<file path="src/rtl/priority_encoder_rr.sv">
// Request accumulator with a registered grant: fixed-priority (highest index wins)
// or round-robin selection over captured requests, handed off through a valid/ready pair.
module priority_encoder_rr #(
    parameter  int N = 4,
    localparam int W = ($clog2(N) > 1) ? $clog2(N) : 1
) (
    input  logic         clk,
    input  logic         rst_n,
    input  logic [N-1:0] din,
    input  logic         in_en,
    input  logic         rr_mode,
    input  logic         out_ready,
    output logic [W-1:0] qout,
    output logic         out_valid,
    output logic [N-1:0] pending,
    output logic         idle
);

    logic [N-1:0] pending_q, pending_d;
    logic         out_valid_q, out_valid_d;
    logic [W-1:0] qout_q, qout_d;
    logic [W-1:0] ptr_q, ptr_d;

    logic         load_s;
    logic [W-1:0] fix_idx_s;
    logic [W-1:0] rr_idx_s;
    logic [W-1:0] cand_s;
    logic         rr_found_s;
    logic [W-1:0] grant_s;
    logic [N-1:0] clr_s;

    assign load_s  = (pending_q != {N{1'b0}}) && (!out_valid_q || out_ready);
    assign grant_s = rr_mode ? rr_idx_s : fix_idx_s;

    // Fixed priority: ascending scan, so the highest set index is the last one kept
    always_comb begin
        fix_idx_s = {W{1'b0}};
        for (int i = 0; i < N; i++) begin
            if (pending_q[i]) begin
                fix_idx_s = W'(i);
            end else begin
                fix_idx_s = fix_idx_s;
            end
        end
    end

    // Round-robin: first set bit after ptr, wrapping modulo N (not 2^W)
    always_comb begin
        rr_idx_s   = {W{1'b0}};
        rr_found_s = 1'b0;
        cand_s     = {W{1'b0}};
        for (int k = 1; k <= N; k++) begin
            cand_s = W'((int'(ptr_q) + k) % N);
            if (!rr_found_s && pending_q[cand_s]) begin
                rr_idx_s   = cand_s;
                rr_found_s = 1'b1;
            end else begin
                rr_found_s = rr_found_s;
            end
        end
    end

    // One-hot clear of the bit granted on this edge
    always_comb begin
        clr_s = {N{1'b0}};
        if (load_s) begin
            clr_s[grant_s] = 1'b1;
        end else begin
            clr_s = {N{1'b0}};
        end
    end

    // Next-state: capture is OR-ed in after the clear, so set wins over clear
    always_comb begin
        pending_d   = (pending_q & ~clr_s) | (in_en ? din : {N{1'b0}});
        out_valid_d = out_valid_q;
        qout_d      = qout_q;
        ptr_d       = ptr_q;
        if (load_s) begin
            out_valid_d = 1'b1;
            qout_d      = grant_s;
            ptr_d       = grant_s;
        end else if (out_valid_q && out_ready) begin
            out_valid_d = 1'b0;
        end else begin
            out_valid_d = out_valid_q;
        end
    end

    // State registers; ptr resets to N-1 so the first round-robin scan begins at 0
    always_ff @(posedge clk or negedge rst_n) begin
        if (!rst_n) begin
            pending_q   <= {N{1'b0}};
            out_valid_q <= 1'b0;
            qout_q      <= {W{1'b0}};
            ptr_q       <= W'(N - 1);
        end else begin
            pending_q   <= pending_d;
            out_valid_q <= out_valid_d;
            qout_q      <= qout_d;
            ptr_q       <= ptr_d;
        end
    end

    assign qout      = qout_q;
    assign out_valid = out_valid_q;
    assign pending   = pending_q;
    assign idle      = (pending_q == {N{1'b0}}) && !out_valid_q;

endmodule
</file>
<file path="config.mk">
export PLATFORM = asap7
export DESIGN_NAME = priority_encoder_rr
export DESIGN_NICKNAME = d
export VERILOG_FILES = /design/src/rtl/priority_encoder_rr.sv
export SDC_FILE = /design/constraint.sdc
export NUM_CORES = 1
export LEC_CHECK = 0
export BUFFER_PORTS_ARGS = -buffer_cell BUFx3_ASAP7_75t_R
export CAP_MARGIN = 20
export CORE_MARGIN = 1
export CORE_UTILIZATION = 35
export CORNER = BC
export DETAILED_ROUTE_END_ITERATION = 6
export PLACE_DENSITY = 0.59
export SLEW_MARGIN = 20
export SYNTH_ARGS = -nofsm -noshare
export SYNTH_HDL_FRONTEND = slang
export SYNTH_SLANG_ARGS = --single-unit
</file>
<file path="constraint.sdc">
# times in ps, capacitances in fF
create_clock -name clk -period 481 [get_ports clk]
set_clock_uncertainty 15 [all_clocks]
set_input_delay 72.15 -clock clk [delete_from_list [all_inputs] [get_ports clk]]
set_output_delay 72.15 -clock clk [all_outputs]
set_load 1 [all_outputs]
</file>
==> results.toml <==
[flow_run]
drv_cap = 0

[drt]
first_pass_iters = 2
route.detailed.wl_per_inst_um = 1.352
dr_total_vias = 695
ant_nets = 0
drt_iter0_drc = 1
post-route-drc-count = 0
wirelength_um = 169
via_per_inst = 5.560

[pwr]
fin_total_pwr_w = 0.0001558
ir_drop_mv = 4.101
power_leakage_nw = 5.784
powerDensity_mw_per_mm2 = 13630

[synth]
synthTopCellsByArea = "DFFASRHQNx1 (38%), OAI21x1 (10%), AO32x1 (3.9%)"
ys_types = 26
yosysTopAreaCell = "DFFASRHQNx1"
synth.cell_area_um2 = 8.981
netlist_instances = 65
synth.top_cell.area_share_pct = 37.99
yosysWarnings = 1
syn_avg_cell_area_um2 = 0.1382
ys_seq_area_share_pct = 37.99
ys_ff_latch = 9

[grt]
gr-total-overflow = 0
grt_pass1_wl_um = 287
first_global_vias = 689
gr-usage-m3_pct = 8.801
gr-max-usage-layer = "M2"
grt_max_degree = 11
track_usage_pct = 4.436
use_m4_pct = 1.169
m2_usage_pct = 9.780

[floorplan]
placeableCoreArea_um2 = 24.41
die_h_um = 7.065
dieArea_um2 = 49.91
initial_utilization_pct = 36.80
rows = 18
ios = 17
die_w_um = 7.065

[setup_path]
critPathMaxFanout = 10
end_kind = "output pin"
worstPathArrival_ps = 173
cp-startpoint = "pending[3]$_DFF_PN0_"
critical_path.startpoint_type = "flop"
r2r_setup_slack_ps = 250
r2r_start = "pending[3]$_DFF_PN0_"
worstSetupPathType = "reg2out"
cp.required_ps = 394

[timing]
setup_tns_ps = 0
post-route-period-util_pct = 54.00
maxSlewHeadroom_pct = 72.84
min_period_ps = 259.8
hold_violations = 0
max_freq_ghz = 3.850
rsz0062_at_grt = "no"
setup_viol = 0
finalMaxSlewViolations = 0
tightest_slew_ps = 86.93

[clock_tree]
clk_pin_slew_ps = 13
clock-root-buffer = "BUFx2"
cts_resized = 0
cts_tree = "done"
cts_made_buffers = 3
clk_latency_ps = 28
numClockSinks = 9
clock_path_buffers = 2
cts_setup_buffers = 0
htree_levels = 1
hold_buffers = 0

[cells_and_area]
area_delta_synth_final_pct = 27.28
multi_input_area_um2 = 4.301
register_area_um2 = 3.412
drive_gt1_share_pct = 40.45
fin_nets = 99
mostFrequentLayoutCells = "BUFx3 (16), DFFASRHQNx1 (9), TIEHIx1 (9)"
mostFrequentLayoutCell = "BUFx3"
diodes = 0
fillCellCount = 133

[status]
status = "finished clean"

[placement]
dpl.hpwl_um = 134.8
gp_congestion = 0.4733
io_buffers = 16

[worst_hold_path]
min_path_type = "in2async"
through the flow:
stage               worst slack [ps]  utilization, %  std cells  instance area (um^2)  hold WS (ps)
finish                         221.2           46.83        125                 11.43         22.84
global route                   217.5           46.83        125                 11.43         22.38
CTS                            221.1           46.83        125                 11.43         22.68
detailed placement             253.3           45.64        121                 11.14         23.45
global placement               253.6           45.64        121                 11.14         23.25
floorplan                      281.1               -         73                 9.331         21.97
cell usage after synthesis:
library cell  number
NAND2x1            4
OR2x2              2
AO221x1            1
OAI21x1            8
AOI221x1           1
TIEHIx1            1
BUFx6f             2
AND3x1             2
AO21x1             3
NOR2x1             2
AOI21x1            1
AND4x1             2
INVx3              1
AND2x2             3
DFFASRHQNx1        9
OA21x2             3
AO222x2            1
NOR2x2             1
AO32x1             3
INVx5              1
AO21x2             2
BUFx12f            1
OA211x2            1
BUFx3              1
INVx1              8
INVx2              1
where the power goes:
group	internal (W)	leakage, nW	switching, W
Sequential	0.0000408	1.11	0.0000212
Combinational	0.0000410	4.50	0.0000324
Clock	0.0000110	0.174	0.00000940
registers in the layout, summed over array words and instances (netlist names):
name and flops:
out_valid 1, ptr_q 2, pending 4, qout 2
per-layer routing:
| layer | vias to the layer above | wire (um) |
|---|---|---|
| M7 | - | 0 |
| M6 | 0 | 0 |
| M5 | 0 | 5 |
| M4 | 11 | 14 |
| M3 | 50 | 84 |
| M2 | 373 | 64 |
| M1 | 261 | - |
layout make-up:
| cell class | instances | share of cell area, % |
|---|---|---|
| Multi-Input combinational cell | 40 | 37.63 |
| Inverter | 11 | 5.102 |
| Timing Repair Buffer | 16 | 12.24 |
| Tie cell | 9 | 3.444 |
| Tap cell | 36 | 9.184 |
| Sequential cell | 9 | 29.85 |
| Clock buffer | 4 | 2.551 |
worst max-delay path, cell delays in order (launching register included):
cell and delay (ps):
DFFASRHQNx1 78, AND4x1 35, AND2x2 18, BUFx3 12
kinds of logic (layout without fill, tap and decap cells):
family / count (synthesis) / in the layout / share of synthesized area [%]
flip-flops: 9 / 9 / 37.99
AO/OA/AOI/OAI: 24 / 24 / 31.33
AND/OR/NAND/NOR: 16 / 16 / 16.56
buffers and inverters: 15 / 31 / 13.64
other: 1 / 9 / 0.4870
path summary, 6_finish.rpt:
| check | cells past startpoint | to |
|---|---|---|
| max | 3 | idle |
| min | 1 | out_valid$_DFFE_PN0P_ |
| max reg2reg | 6 | pending[1]$_DFF_PN0_ |
| min reg2reg | 1 | qout[1]$_DFFE_PN0P_ |
| max in group asynchronous | 1 | ptr_q[1]$_DFFE_PN1P_ |
| min in group clk | 1 | qout[1]$_DFFE_PN0P_ |
(Power assumes the default switching activity.)
